### src/rtl/counter_din_cond.sv
// Input conditioner: 2-FF sync, glitch filter and minimum-hold FSM feeding the edge-handshake synchronizer.
// Define COUNTER_DIN_DROP_CNT_EN to build the lost-edge counter; otherwise o_drop_cnt is tied to 0.
module counter_din_cond #(
   parameter int unsigned FILTER_CYCLES = 4,
   parameter int unsigned HOLD_CYCLES   = 16,
   parameter int unsigned CNT_W         = 8
) (
   input  logic             i_clk_din,
   input  logic             i_rstn_din,
   input  logic             i_raw,
   input  logic             i_drop_clr,
   output logic             o_din,
   output logic             o_busy,
   output logic [CNT_W-1:0] o_drop_cnt
);

   localparam int unsigned FLT_W  = (FILTER_CYCLES > 1) ? $clog2(FILTER_CYCLES) : 1;
   localparam int unsigned HOLD_W = $clog2(HOLD_CYCLES);
   localparam logic [FLT_W-1:0]  FLT_LAST  = FLT_W'(FILTER_CYCLES - 1);
   localparam logic [HOLD_W-1:0] HOLD_LOAD = HOLD_W'(HOLD_CYCLES - 1);

   // Encoding chosen so o_din and o_busy come straight from state flops (glitch-free).
   typedef enum logic [1:0] {
      LOW_IDLE  = 2'b00,
      LOW_HOLD  = 2'b01,
      HIGH_IDLE = 2'b10,
      HIGH_HOLD = 2'b11
   } state_t;

   state_t            state, state_nxt;
   logic              s1, s2, filtered;
   logic [FLT_W-1:0]  flt_cnt;
   logic [HOLD_W-1:0] hold_cnt, hold_nxt;
   logic              flt_accept;
   logic              hold_exit;

   assign flt_accept = (s2 != filtered) && (flt_cnt == FLT_LAST);
   assign o_din      = state[1];
   assign o_busy     = state[0];

   always_ff @(posedge i_clk_din or negedge i_rstn_din) begin
      if (!i_rstn_din) begin
         s1       <= 1'b0;
         s2       <= 1'b0;
         filtered <= 1'b0;
         flt_cnt  <= '0;
      end else begin
         s1 <= i_raw;
         s2 <= s1;
         if (s2 == filtered) begin
            flt_cnt <= '0;
         end else if (flt_accept) begin
            filtered <= s2;
            flt_cnt  <= '0;
         end else begin
            flt_cnt <= flt_cnt + FLT_W'(1);
         end
      end
   end

   always_ff @(posedge i_clk_din or negedge i_rstn_din) begin
      if (!i_rstn_din) begin
         state    <= LOW_IDLE;
         hold_cnt <= '0;
      end else begin
         state    <= state_nxt;
         hold_cnt <= hold_nxt;
      end
   end

   always_comb begin
      state_nxt = state;
      hold_nxt  = hold_cnt;
      hold_exit = 1'b0;
      case (state)
         LOW_IDLE: begin
            if (filtered) begin
               state_nxt = HIGH_HOLD;
               hold_nxt  = HOLD_LOAD;
            end
         end
         HIGH_IDLE: begin
            if (!filtered) begin
               state_nxt = LOW_HOLD;
               hold_nxt  = HOLD_LOAD;
            end
         end
         HIGH_HOLD: begin
            if (hold_cnt == '0) begin
               hold_exit = 1'b1;
               if (!filtered) begin
                  state_nxt = LOW_HOLD;
                  hold_nxt  = HOLD_LOAD;
               end else begin
                  state_nxt = HIGH_IDLE;
               end
            end else begin
               hold_nxt = hold_cnt - HOLD_W'(1);
            end
         end
         LOW_HOLD: begin
            if (hold_cnt == '0) begin
               hold_exit = 1'b1;
               if (filtered) begin
                  state_nxt = HIGH_HOLD;
                  hold_nxt  = HOLD_LOAD;
               end else begin
                  state_nxt = LOW_IDLE;
               end
            end else begin
               hold_nxt = hold_cnt - HOLD_W'(1);
            end
         end
         default: state_nxt = LOW_IDLE;
      endcase
   end

`ifdef COUNTER_DIN_DROP_CNT_EN
   logic [CNT_W-1:0] win_cnt, win_sum, lost;
   logic [CNT_W:0]   drop_sum;

   // win_sum folds in an edge accepted during the exit cycle; one net edge is deferred, not lost.
   always_comb begin
      win_sum = win_cnt;
      if (o_busy && flt_accept && (win_cnt != '1)) begin
         win_sum = win_cnt + CNT_W'(1);
      end
      lost     = win_sum - CNT_W'(filtered != o_din);
      drop_sum = {1'b0, o_drop_cnt} + {1'b0, lost};
   end

   always_ff @(posedge i_clk_din or negedge i_rstn_din) begin
      if (!i_rstn_din) begin
         win_cnt    <= '0;
         o_drop_cnt <= '0;
      end else begin
         if (hold_exit) begin
            win_cnt <= '0;
         end else if (o_busy) begin
            win_cnt <= win_sum;
         end
         if (i_drop_clr) begin
            o_drop_cnt <= '0;
         end else if (hold_exit) begin
            o_drop_cnt <= drop_sum[CNT_W] ? '1 : drop_sum[CNT_W-1:0];
         end
      end
   end
`else
   logic unused_drop;
   assign unused_drop = i_drop_clr ^ hold_exit;
   assign o_drop_cnt  = '0;
`endif

endmodule

### config.mk
export PLATFORM = ihp-sg13g2
export DESIGN_NAME = counter_din_cond
export DESIGN_NICKNAME = d
export VERILOG_FILES = /design/src/rtl/counter_din_cond.sv
export SDC_FILE = /design/constraint.sdc
export NUM_CORES = 1
export LEC_CHECK = 0
export BUFFER_PORTS_ARGS = -buffer_cell sg13g2_buf_2
export CORE_AREA = 20 20 83 86
export DETAILED_ROUTE_END_ITERATION = 8
export DIE_AREA = 0 0 103 106
export GPL_TIMING_DRIVEN = 1
export PLACE_DENSITY = 0.48
export SYNTH_ARGS = -nofsm -noshare
export SYNTH_HDL_FRONTEND = slang
export SYNTH_SLANG_ARGS = --single-unit
### constraint.sdc
create_clock -name i_clk_din -period 1.02 [get_ports i_clk_din]
set_input_delay 0.051 -clock i_clk_din [delete_from_list [all_inputs] [get_ports i_clk_din]]
set_output_delay 0.051 -clock i_clk_din [all_outputs]
set_load 0.02 [all_outputs]
### ihp-sg13g2_excerpts/config.mk
# From ihp-sg13g2/config.mk (excerpt)
# The design's config.mk overrides what is set with ?=.
export DONT_USE_CELLS += \
sg13g2_lgcp_1 \
sg13g2_sighold \
sg13g2_slgcp_1 \
sg13g2_dfrbp_2
export CORE_MARGIN ?= 17.5
export PLACE_DENSITY ?= 0.65
export MIN_ROUTING_LAYER    ?= Metal2
export MAX_ROUTING_LAYER    ?= Metal5
### ihp-sg13g2_excerpts/tech.lef
# From ihp-sg13g2/lef/sg13g2_tech.lef (excerpt)
LAYER Metal1
  TYPE ROUTING ;
  DIRECTION HORIZONTAL ;
  PITCH 0.42 ;
  WIDTH 0.16 ;
END Metal1
LAYER Metal2
  TYPE ROUTING ;
  DIRECTION VERTICAL ;
  PITCH 0.48 ;
  WIDTH 0.20 ;
END Metal2
LAYER Metal3
  TYPE ROUTING ;
  DIRECTION HORIZONTAL ;
  PITCH 0.42 ;
  WIDTH 0.20 ;
END Metal3
LAYER Metal4
  TYPE ROUTING ;
  DIRECTION VERTICAL ;
  PITCH 0.48 ;
  WIDTH 0.20 ;
END Metal4
LAYER Metal5
  TYPE ROUTING ;
  DIRECTION HORIZONTAL ;
  PITCH 0.42 ;
  WIDTH 0.20 ;
END Metal5
# From ihp-sg13g2/lef/sg13g2_stdcell.lef (excerpt)
SITE CoreSite
  CLASS CORE ;
  SIZE 0.48 BY 3.78 ;
END CoreSite
### ihp-sg13g2_excerpts/setRC.tcl
# From ihp-sg13g2/setRC.tcl (excerpt)
# kohm/um and pF/um, for estimates until the routed wires are extracted.
set_layer_rc -layer Metal2 -resistance 2.53519E-03 -capacitance 1.69121E-04
set_layer_rc -layer Metal3 -resistance 1.54329E-03 -capacitance 1.82832E-04
set_layer_rc -layer Metal4 -resistance 6.31424E-04 -capacitance 1.66454E-04
set_layer_rc -layer Metal5 -resistance 6.84051E-04 -capacitance 8.57431E-05
set_wire_rc -signal -resistance 2.07259E-03 -capacitance 1.73072E-04
set_wire_rc -clock -resistance 2.48603E-03 -capacitance 1.44812E-04
### ihp-sg13g2_excerpts/cells.lib
/* An excerpt, not the whole library; the values are those that the flow read. Cells: for some kinds
   of gate, the type with the most instances after synthesis of the first run. It also covers part
   of the worst setup path after layout of the first run. Delay tables are given for some arcs of
   that path, cut to the rows and columns near its slews and loads. Where several tables fit an
   arc's edges, the slowest sets its delay; tables that set no delay on this path are left out.
   Other cells, attributes and tables are omitted. */
/* ihp-sg13g2/lib/sg13g2_stdcell_typ_1p20V_25C.lib */
library (sg13g2_stdcell_typ_1p20V_25C) {
  delay_model : table_lookup;
  capacitive_load_unit (1,pf);
  leakage_power_unit : "1pW";
  time_unit : "1ns";
  voltage_unit : "1V";
  nom_temperature : 25;
  nom_voltage : 1.2;
  operating_conditions (sg13g2_stdcell_typ_1p20V_25C) {
    process : 1;
    temperature : 25;
    voltage : 1.2;
  }
  lu_table_template (TIMING_DELAY_7x7ds1) {
    variable_1 : input_net_transition;
    variable_2 : total_output_net_capacitance;
  }
  cell (sg13g2_a22oi_1) {
    area : 10.8486;
    cell_leakage_power : 138.865;
    pin (Y) {
      direction : "output";
      function : "!((A1*A2)+(B1*B2))";
      timing () {
        related_pin : "A1";
        timing_sense : negative_unate;
        timing_type : combinational;
        when : "(A2 * B1)";
        cell_rise (TIMING_DELAY_7x7ds1) {
          index_1 ("0.0186, 0.0966");
          index_2 ("0.001, 0.0234, 0.039");
          values ( \
            "0.0540753, 0.18555, 0.275741", \
            "0.082028, 0.218856, 0.30942" \
          );
        }
      }
    }
    pin (A1) {
      direction : "input";
      capacitance : 0.00310361;
    }
    pin (A2) {
      direction : "input";
      capacitance : 0.00309569;
    }
    pin (B1) {
      direction : "input";
      capacitance : 0.00303787;
    }
    pin (B2) {
      direction : "input";
      capacitance : 0.00301539;
    }
  }
  cell (sg13g2_buf_1) {
    area : 7.2576;
    cell_leakage_power : 110.317;
    pin (X) {
      direction : "output";
      function : "A";
    }
    pin (A) {
      direction : "input";
      capacitance : 0.00226339;
    }
  }
  cell (sg13g2_dfrbpq_1) {
    area : 48.9888;
    cell_leakage_power : 510.516;
    pin (Q) {
      direction : "output";
      function : "IQ";
      timing () {
        related_pin : "CLK";
        timing_sense : non_unate;
        timing_type : rising_edge;
        cell_rise (TIMING_DELAY_7x7ds1) {
          index_1 ("0.0186, 0.0966, 0.174");
          index_2 ("0.001, 0.0234, 0.039");
          values ( \
            "0.156312, 0.221556, 0.264872", \
            "0.193883, 0.259702, 0.303134", \
            "0.219552, 0.28525, 0.328671" \
          );
        }
      }
    }
    pin (CLK) {
      direction : "input";
      capacitance : 0.00276968;
    }
    pin (D) {
      direction : "input";
      capacitance : 0.00141962;
    }
    pin (RESET_B) {
      direction : "input";
      capacitance : 0.00508666;
    }
    ff (IQ,IQN) {
      clear : "RESET_B'";
      clocked_on : "CLK";
      next_state : "D";
    }
  }
  cell (sg13g2_nor2_1) {
    area : 7.2576;
    cell_leakage_power : 82.9235;
    pin (Y) {
      direction : "output";
      function : "!(A+B)";
    }
    pin (A) {
      direction : "input";
      capacitance : 0.00304068;
    }
    pin (B) {
      direction : "input";
      capacitance : 0.00291906;
    }
  }
  cell (sg13g2_o21ai_1) {
    area : 9.072;
    pin (Y) {
      direction : "output";
      function : "!((A1+A2)*B1)";
      timing () {
        related_pin : "A1";
        timing_sense : negative_unate;
        timing_type : combinational;
        cell_fall (TIMING_DELAY_7x7ds1) {
          index_1 ("0.0966, 0.174, 0.3294");
          index_2 ("0.001, 0.0234");
          values ( \
            "0.0732122, 0.176555", \
            "0.089886, 0.206298", \
            "0.11147, 0.254549" \
          );
        }
      }
    }
    pin (A1) {
      direction : "input";
      capacitance : 0.00337155;
    }
    pin (A2) {
      direction : "input";
      capacitance : 0.0033406;
    }
    pin (B1) {
      direction : "input";
      capacitance : 0.00320963;
    }
  }
  cell (sg13g2_xnor2_1) {
    area : 14.5152;
    cell_leakage_power : 194.767;
    pin (Y) {
      direction : "output";
      function : "!(A^B)";
    }
    pin (A) {
      direction : "input";
      capacitance : 0.00562179;
    }
    pin (B) {
      direction : "input";
      capacitance : 0.00508831;
    }
  }
  cell (sg13g2_xor2_1) {
    area : 14.5152;
    pin (X) {
      direction : "output";
      function : "(A^B)";
      timing () {
        related_pin : "A";
        timing_sense : positive_unate;
        timing_type : combinational;
        when : "!B";
        cell_rise (TIMING_DELAY_7x7ds1) {
          index_1 ("0.0966, 0.174");
          index_2 ("0.0234, 0.039");
          values ( \
            "0.241829, 0.332504", \
            "0.266107, 0.356604" \
          );
        }
      }
    }
    pin (A) {
      direction : "input";
      capacitance : 0.00574527;
    }
    pin (B) {
      direction : "input";
      capacitance : 0.00513561;
    }
  }
}
Use of the excerpt's cells after synthesis of the first run
instances and area
  cell type                     number  total area (sq um)
  dfrbpq_1                      11      538.9
  buf_1                         8       58.1
  nor2_1                        6       43.5
  xnor2_1                       4       58.1
  a22oi_1                       3       32.5
  o21ai_1                       2       18.1
  xor2_1                        1       14.5
  types not in the excerpt (9)  14      145.2
  total                         49      908.9

Worst setup path after layout of the first run, arc by arc
With extracted wires. A load is pins plus wire; the timer also models wire resistance, so a delay can differ from the table's value at that load.

launch
  path kind = register to register
  clock arrival at the launching flip-flop = 0.1592 ns

arc by arc
  cell type  arc       transitions   wire delay to the input (ns)  input slew (ns)  output load (pF)  cell delay (ns)
  dfrbpq_1   CLK -> Q  rise -> rise  0.0000                        0.0629           0.0226            0.2408
  xor2_1     A -> X    rise -> rise  0.0002                        0.0987           0.0278            0.2680
  o21ai_1    A1 -> Y   rise -> fall  0.0005                        0.2504           0.0034            0.1146
  a22oi_1    A1 -> Y   fall -> rise  0.0000                        0.0668           0.0025            0.0804

end of the path
  data arrival time = 0.8637 ns
  required time = 1.0576 ns
  slack = 0.1939 ns

==> results of run 1 <==
-- per-layer routing --
layer | wire length, µm | GRT usage [%] | vias up
Metal5 | 0 | 0 | -
Metal3 | 715 | 3.75 | 0
Metal2 | 497 | 3.17 | 127
Metal1 | - | - | 171
Metal4 | 0 | 0 | 0
-- worst max-delay path, cell delays in order, from the launching register on --
cell and delay, ps:
dfrbpq_1 240, xor2_1 270, o21ai_1 110, a22oi_1 80
-- through the flow --
stage	cell area [µm²]	hold slack, ps	setup slack (ps)	total power [mW]
3_5_place_dp	945	144	217	1.34
4_1_cts	994	112	193	1.49
2_1_floorplan	960	83.2	286	1.24
5_1_grt	994	103	130	1.57
6_report	994	108	194	1.48
3_3_place_gp	945	143	220	1.33
-- power by group --
part	total, mW	switching [mW]	internal [mW]
logic	0.409	0.194	0.214
registers	0.918	0.109	0.809
clock network	0.149	0.0871	0.0617
total	1.48	0.391	1.08
-- registers in the layout (all words and copies together) (netlist names) --
register,count
s2,1
state,2
hold_cnt,4
flt_cnt,2
s1,1
filtered,1
-- area by class of cell --
class                      instances  area [µm²]  area share (%)
inverter                           3        16.3            1.64
sequential                        11         539            54.2
clock inverter                     1        5.44           0.547
clock buffer                       3        27.2            2.74
tie                                8        58.1            5.84
timing repair buffer               6        59.9            6.02
multi-input combinational         26         288            29.0
-- Yosys cell counts --
library cell   n
a21o_1         1
a21oi_1        3
a22oi_1        3
buf_1          8
dfrbpq_1      11
inv_1          3
mux2_2         2
nand2_1        1
nand2b_1       1
nor2_1         6
nor3_2         1
o21ai_1        2
or2_1          1
tielo          1
xnor2_1        4
xor2_1         1
-- worst paths after layout --
path,slack [ps],end
min in group i_clk_din,200,s2$_DFF_PN0_
max reg2reg,190,hold_cnt[1]$_DFF_PN0_
max in group asynchronous,670,hold_cnt[3]$_DFF_PN0_
min reg2reg,200,s2$_DFF_PN0_
max,190,hold_cnt[1]$_DFF_PN0_
min,110,hold_cnt[0]$_DFF_PN0_
-- logic make-up (layout without fill, tap and decap cells) --
| logic type | after synthesis | count (layout) | synth area share, % |
|---|---|---|---|
| other | 1 | 8 | 0.799 |
| AND/OR/NAND/NOR | 10 | 10 | 9.38 |
| flip-flops | 11 | 11 | 59.3 |
| buffers and inverters | 11 | 13 | 8.18 |
| XOR/XNOR | 5 | 5 | 7.99 |
| multiplexers | 2 | 2 | 4.39 |
| AO/OA/AOI/OAI | 9 | 9 | 9.97 |
==> impl_metrics.ini, run 1 <==
[status]
outcome = complete, no violations

[placement]
place.gp.congestion = 0.489
place.port_buffers = 4
place_inst = 53
place_hpwl_um = 970

[finish]
postLayoutCoreUtil_pct = 26.3
fill_cells = 265
syn2layout_area_growth_pct = 9.38
final_cell_mix = dfrbpq_1 (11), tielo (8), buf_2 (7)
layout_commonest_cell = dfrbpq_1
fin_cells = 58
fin_nets = 63
drive_gt1_share_pct = 17.2
n_antenna_cell = 0

[critical_path]
r2r_cells = 3
worstPathMaxFanout = 6
critPathKind = reg -> reg
crit_arrival_ps = 860
r2r_start = filtered$_DFFE_PN0P_
worstPathRequired_ps = 1060
cp-start-kind = register
crit_path_end_kind = register
cp-startpoint = filtered$_DFFE_PN0P_

[timing]
setup_viol = 0
finalCritPeriodShare_pct = 81.0
hold_violations = 0
worst_pin_slew_ps = 250
skew_ps = 0.617
relSlewSlack_pct = 90.0
max_freq_mhz = 1210
finalSetupTns_ps = 0
rsz0062_at_grt = false
fanout_violations = 0
finalMaxSlewViolations = 0
min_period_ps = 826

[synthesis]
yosysTopAreaCell = dfrbpq_1
syn-cell-area_um2 = 909
yosysSeqAreaShare_pct = 59.3
synth.top_cell.area_share_pct = 59.3
synth_cell_types = 16
syn_avg_cell_area_um2 = 18.6
ys_ff_latch = 11
yosys_warnings = 1
syn-instance-count = 49
synth_area_leaders = dfrbpq_1 (59%), buf_1 (6.4%), xnor2_1 (6.4%)

[floorplan]
start_util_pct = 24.1
die_h_um = 106
rows = 16
n_tap_cell = 0
fp.dieArea_um2 = 10900
die_x_um = 103
core_um2 = 3770
io_pins = 14

[power_and_ir_drop]
p_per_area_nw_per_um2 = 1480
leakagePower_nw = 176
ir_worst_vdd_v = 0.00453

[global_routing]
grt_usage_pct = 1.76
grt_max_degree = 8
antenna_found_initial = 0
grt_pass1_wl_mm = 1.98
grt_overflow = 0
grt_pass1_vias = 342

[clock_tree]
ctsHoldBuffers = 1
clockBufferDepth = 2
clock_latency_ps = 160
cts_htree_levels = 1
cts_made_buffers = 3
post-cts-setup-buffers = 0
cts.sinks = 11
cts_tree = done
path_clk_slew_ps = 60
postCtsResizedCells = 0
cts-root-buf = buf_2

[routing]
drt-wirelength-per-cell_um = 20.9
drtPass1Iterations = 3
vias = 298
via_per_inst = 5.14
drtIter0Drc = 31
drt-total-wl_mm = 1.21
ant_nets = 0
drc = 0

[flow_run]
drv_cap = 0

[hold_path]
hp-class = in -> async
No activity file was read; power rests on OpenSTA's default activity.
==> inputs of run 2 (changes only) <==
Clock period 1.02 ns to 0.8 ns, I/O delays scaled along.
==> impl_metrics.ini, run 2 (synthesis results as in run 1) <==
[timing]
worst_pin_slew_ps = 118
setup_viol = 0
skew_ps = 7.05
worst_slack_ps = 39.8
min_period_ps = 760
finalSetupTns_ps = 0
max_freq_mhz = 1320
finalMaxSlewViolations = 0
timing.hold.ws_ps = 66.7
finalCritPeriodShare_pct = 95.0
relSlewSlack_pct = 95.3
hold_violations = 0
rsz0062_at_grt = false
fanout_violations = 0

[placement]
place.gp.congestion = 0.489
place_hpwl_mm = 1.07
place.port_buffers = 4
pre_cts_ws_ps = 44.2

[finish]
fill_cells = 265
syn2layout_area_growth_pct = 15.4
fin_nets = 70
n_antenna_cell = 0
drive_gt1_share_pct = 18.5
postLayoutCoreUtil_pct = 27.8
reg_top3 = hold_cnt x4, flt_cnt x2, state x2
top_register = hold_cnt
final_cell_mix = dfrbpq_1 (11), buf_2 (9), tielo (8)
largest_reg_flops = 4
layout_commonest_cell = dfrbpq_1

[clock_tree]
path_clk_slew_ps = 70
cts.sinks = 11
cts_made_buffers = 3
cts-root-buf = buf_2
cts_tree = done
cts_htree_levels = 1
clockBufferDepth = 2
clock_latency_ps = 170

[critical_path]
reg2reg_to = state[1]$_DFFE_PN0P_
critPathKind = reg -> reg
crit_path_cell_trace = nor3_2, a21o_1, mux2_2
crit_path_end_kind = register
r2r_cells = 3
cp_slowest_stage_delay_ps = 200
r2r_start = hold_cnt[2]$_DFF_PN0_
cp-start-kind = register
cpMaxStageDelayCell = dfrbpq_1
r2r_slack_ps = 40
worstPathMaxFanout = 2
crit_arrival_ps = 820
worstPathRequired_ps = 860

[global_routing]
grt_overflow = 0
grt_pass1_vias = 371
grt_usage_pct = 1.88
antenna_found_initial = 0
grt_max_degree = 9
grt_pass1_wl_mm = 2.17

[routing]
ant_nets = 0
wl_metal3_um = 767
drtPass1Iterations = 4
via_per_inst = 5.26
drtIter0Drc = 7
drt-wirelength-per-cell_um = 20.7
wl_metal4_um = 22
drc = 0
routedLengthmetal2_um = 555
vias = 342
drt-total-wl_mm = 1.35

[floorplan]
io_pins = 14
core_um2 = 3770
die_h_um = 106
start_util_pct = 24.1
die_x_um = 103
n_tap_cell = 0
fp.dieArea_um2 = 10900
rows = 16

[power_and_ir_drop]
ir_worst_vdd_v = 0.00486
p_per_area_nw_per_um2 = 1890
leakagePower_nw = 172

[hold_path]
hp-class = in -> async

[status]
outcome = complete, no violations

[flow_run]
drv_cap = 0
[run 2: cell types whose count changed in the layout (fill, tap and decap cells not counted), sizes merged]
cell  delta
buf      +7
[run 2: worst max path at each step]
stage / startpoint / to / slack, ps / depth (start not counted)
6_report: hold_cnt[2]$_DFF_PN0_ / state[1]$_DFFE_PN0P_ / 40 / 3
5_1_grt: hold_cnt[2]$_DFF_PN0_ / state[1]$_DFFE_PN0P_ / 10 / 3
4_1_cts: state[1]$_DFFE_PN0P_ / hold_cnt[1]$_DFF_PN0_ / 20 / 3
3_5_place_dp: filtered$_DFFE_PN0P_ / hold_cnt[1]$_DFF_PN0_ / 40 / 3
3_3_place_gp: filtered$_DFFE_PN0P_ / hold_cnt[1]$_DFF_PN0_ / 30 / 3
2_1_floorplan: state[1]$_DFFE_PN0P_ / hold_cnt[1]$_DFF_PN0_ / 70 / 3
[run 2: final cells by class]
class                   instances  area (µm²)  share of cell area (%)
flip-flops and latches         11         539                    51.4
multi-input cells              26         288                    27.5
repair buffers                 13         114                    10.9
tie cells                       8        58.1                    5.54
clock buffers                   3        27.2                    2.60
inverters                       3        16.3                    1.56
clock inverters                 1        5.44                   0.519
[run 2: per-layer routing]
metal / vias up / GRT usage (%) / part of all wire, %
Metal1: 186 / - / -
Metal2: 151 / 3.68 / 41
Metal3: 5 / 3.72 / 57
Metal4: 0 / 0.0920 / 1.6
Metal5: - / 0 / 0
[run 2: worst max-delay path, delay by kind of cell, from the launching register on]
family / cells / cell delay, ps
AOI/OAI and AO/OA: 1 / 150
and+or+nand+nor: 1 / 120
muxes: 1 / 180
DFF: 1 / 200
[run 2: repair_timing]
| action | in CTS | in global routing |
|---|---|---|
| hold buffers | 1 | 0 |
| setup endpoints to repair | 0 | 2 |
| endpoints found under the hold margin | 1 | 0 |
| setup buffers | 0 | 1 |
| resized for setup | 0 | 0 |
[run 2: stage by stage]
step	instance area [µm²]	total power, mW	instances
after floorplan	960	1.59	56
after global placement	991	1.76	59
after detailed placement	991	1.77	59
after CTS	1040	1.97	64
after global routing	1050	2.08	65
final	1050	1.98	65
[run 2: power breakdown]
part,switching (mW),internal [mW]
logic,0.337,0.337
registers,0.0808,1.03
clock network,0.115,0.0788
total,0.533,1.45
==> inputs of run 3 (changes only) <==
Settings changed: ABC_AREA set to 1, PLACE_DENSITY 0.48 to 0.49.
==> impl_metrics.ini, run 3 <==
[status]
outcome = complete, no violations

[floorplan]
io_pins = 14
start_util_pct = 25.0
n_tap_cell = 0
die_x_um = 103
die_h_um = 106
rows = 16
fp.dieArea_um2 = 10900
core_um2 = 3770

[critical_path]
cpMaxStageDelayCell = dfrbpq_2
worstPathMaxFanout = 4
crit_path_end_kind = register
critPathKind = reg -> reg
r2r_start = hold_cnt[1]$_DFF_PN0_
cp-startpoint = hold_cnt[1]$_DFF_PN0_
crit_arrival_ps = 810
worstPathRequired_ps = 850
crit_path_cell_trace = nor2_2, buf_1, xnor2_1, nand3_1, nand2_1
cp-start-kind = register
cp_slowest_stage_delay_ps = 210

[timing]
worst_pin_slew_ps = 178
setup_viol = 0
relSlewSlack_pct = 92.9
skew_ps = 2.21
finalMaxSlewViolations = 0
min_period_ps = 760
max_freq_mhz = 1320
finalCritPeriodShare_pct = 95.0
finalSetupTns_ps = 0
timing.hold.ws_ps = 79.0
hold_violations = 0
fanout_violations = 0

[clock_tree]
path_clk_slew_ps = 70
clock_latency_ps = 160
clockBufferDepth = 2
cts_htree_levels = 1
cts.sinks = 11
cts_tree = done
cts_made_buffers = 3
cts-root-buf = buf_2

[synthesis]
synth_most_common_cell = dfrbpq_1
yosysSeqAreaShare_pct = 57.2
ys_ff_latch = 11
synth_ff_type = dfrbpq_1
yosys_warnings = 1
syn-cell-area_um2 = 942
synth_cell_types = 17
synth.top_cell.area_share_pct = 57.2
syn-instance-count = 57
syn_avg_cell_area_um2 = 16.5
yosysTopAreaCell = dfrbpq_1
synth_area_leaders = dfrbpq_1 (57%), buf_1 (6.2%), nand2_1 (6.2%)
ys_top_cells_by_count = dfrbpq_1 (11), buf_1 (8), nand2_1 (8), inv_1 (6)

[placement]
place_hpwl_mm = 1.04
place.port_buffers = 4
place.gp.congestion = 0.462

[flow_run]
drv_cap = 0

[global_routing]
grt_max_degree = 8
grt_usage_pct = 1.92
grt_overflow = 0
grt_pass1_wl_mm = 2.18
grt_pass1_vias = 370
antenna_found_initial = 0

[power_and_ir_drop]
sw_frac_of_total_pct = 29.2
internal_power_mw = 1.44
finalPower_mw = 2.03
seqPwrFrac_pct = 56.4
p_per_area_nw_per_um2 = 1900
switchingPower_mw = 0.593
comb_power_share_pct = 33.9
clock_power_share_pct = 9.6
leakagePower_nw = 172
ir_worst_vdd_v = 0.00940

[finish]
reg_top3 = hold_cnt x4, flt_cnt x2, state x2
largest_reg_flops = 4
fin_nets = 76
seq_area_um2 = 541
drive_gt1_share_pct = 21.1
layout_commonest_cell = dfrbpq_1
final_cell_mix = dfrbpq_1 (10), nand2_1 (8), tielo (8), buf_2 (8), inv_1 (7)
n_antenna_cell = 0
top_register = hold_cnt
syn2layout_area_growth_pct = 13.3
postLayoutCoreUtil_pct = 28.3
multiInputGateArea_um2 = 298
fill_cells = 263

[routing]
via_per_inst = 4.96
drt-total-wl_mm = 1.43
vias = 352
drc = 0
drtIter0Drc = 24
ant_nets = 0
drtPass1Iterations = 3
drt-wirelength-per-cell_um = 20.2

[hold_path]
hp-class = in -> async
[run 3: critical path, delay by kind of cell, from the launching register on]
family / cells / cell delay [ps]
buffers and inverters: 1 / 90
DFF: 1 / 210
xor gates and xnor gates: 1 / 90
and+or+nand+nor: 3 / 240
[run 3: cell type report]
class                   count  share of cell area (%)
inverters                   7                    3.74
flip-flops and latches     11                    50.7
clock buffers               3                    2.55
tie cells                   8                    5.44
multi-input cells          30                    27.9
clock inverters             1                   0.510
repair buffers             11                    9.18
[run 3: worst paths after layout]
| check | end | slack (ps) | cells after the start |
|---|---|---|---|
| hold / removal | hold_cnt[1]$_DFF_PN0_ | 80 | 1 |
| setup / recovery | hold_cnt[2]$_DFF_PN0_ | 40 | 5 |
| max in group asynchronous | flt_cnt[1]$_DFF_PN0_ | 540 | 2 |
| min in group i_clk_din | s2$_DFF_PN0_ | 200 | 0 |
| hold reg to reg | s2$_DFF_PN0_ | 200 | 0 |
| setup reg to reg | hold_cnt[2]$_DFF_PN0_ | 40 | 5 |
[run 3: through the flow]
stage / std cells / setup WS (ps) / instance area, µm²
after floorplan: 64 / 70.5 / 992
after global placement: 64 / 83.2 / 1000
after detailed placement: 64 / 67.4 / 1000
after CTS: 69 / 50.8 / 1050
after global routing: 71 / -12.3 / 1070
final: 71 / 40.2 / 1070
[run 3: cell families after synthesis]
family | synth area share, %
compound gates | 5.20
xor+xnor | 6.17
buf+inv | 10.4
flops | 57.2
mux | 1.93
other cells | 0.771
simple gates | 18.3
[run 3: power groups by stage]
stage / Clock [mW] / Combinational, mW / Sequential [mW]
finish: 0.196 / 0.689 / 1.15
global route: 0.230 / 0.784 / 1.16
CTS: 0.201 / 0.653 / 1.14
detailed placement: 0 / 0.644 / 1.16
global placement: 0 / 0.639 / 1.16
floorplan: 0 / 0.457 / 1.18
[run 3: what timing repair did]
item                                    4_1_cts  5_1_grt
resized for setup                             0        1
endpoints found under the setup margin        0        3
setup buffers                                 0        2
endpoints found under the hold margin         1        0
hold buffers                                  1        0
[run 3: layer usage]
metal	part of all wire [%]	global-route usage [%]	routed length, µm
Metal3	40	3.03	578
Metal4	0.35	0	5
Metal2	59	4.92	850
Metal5	0	0	0
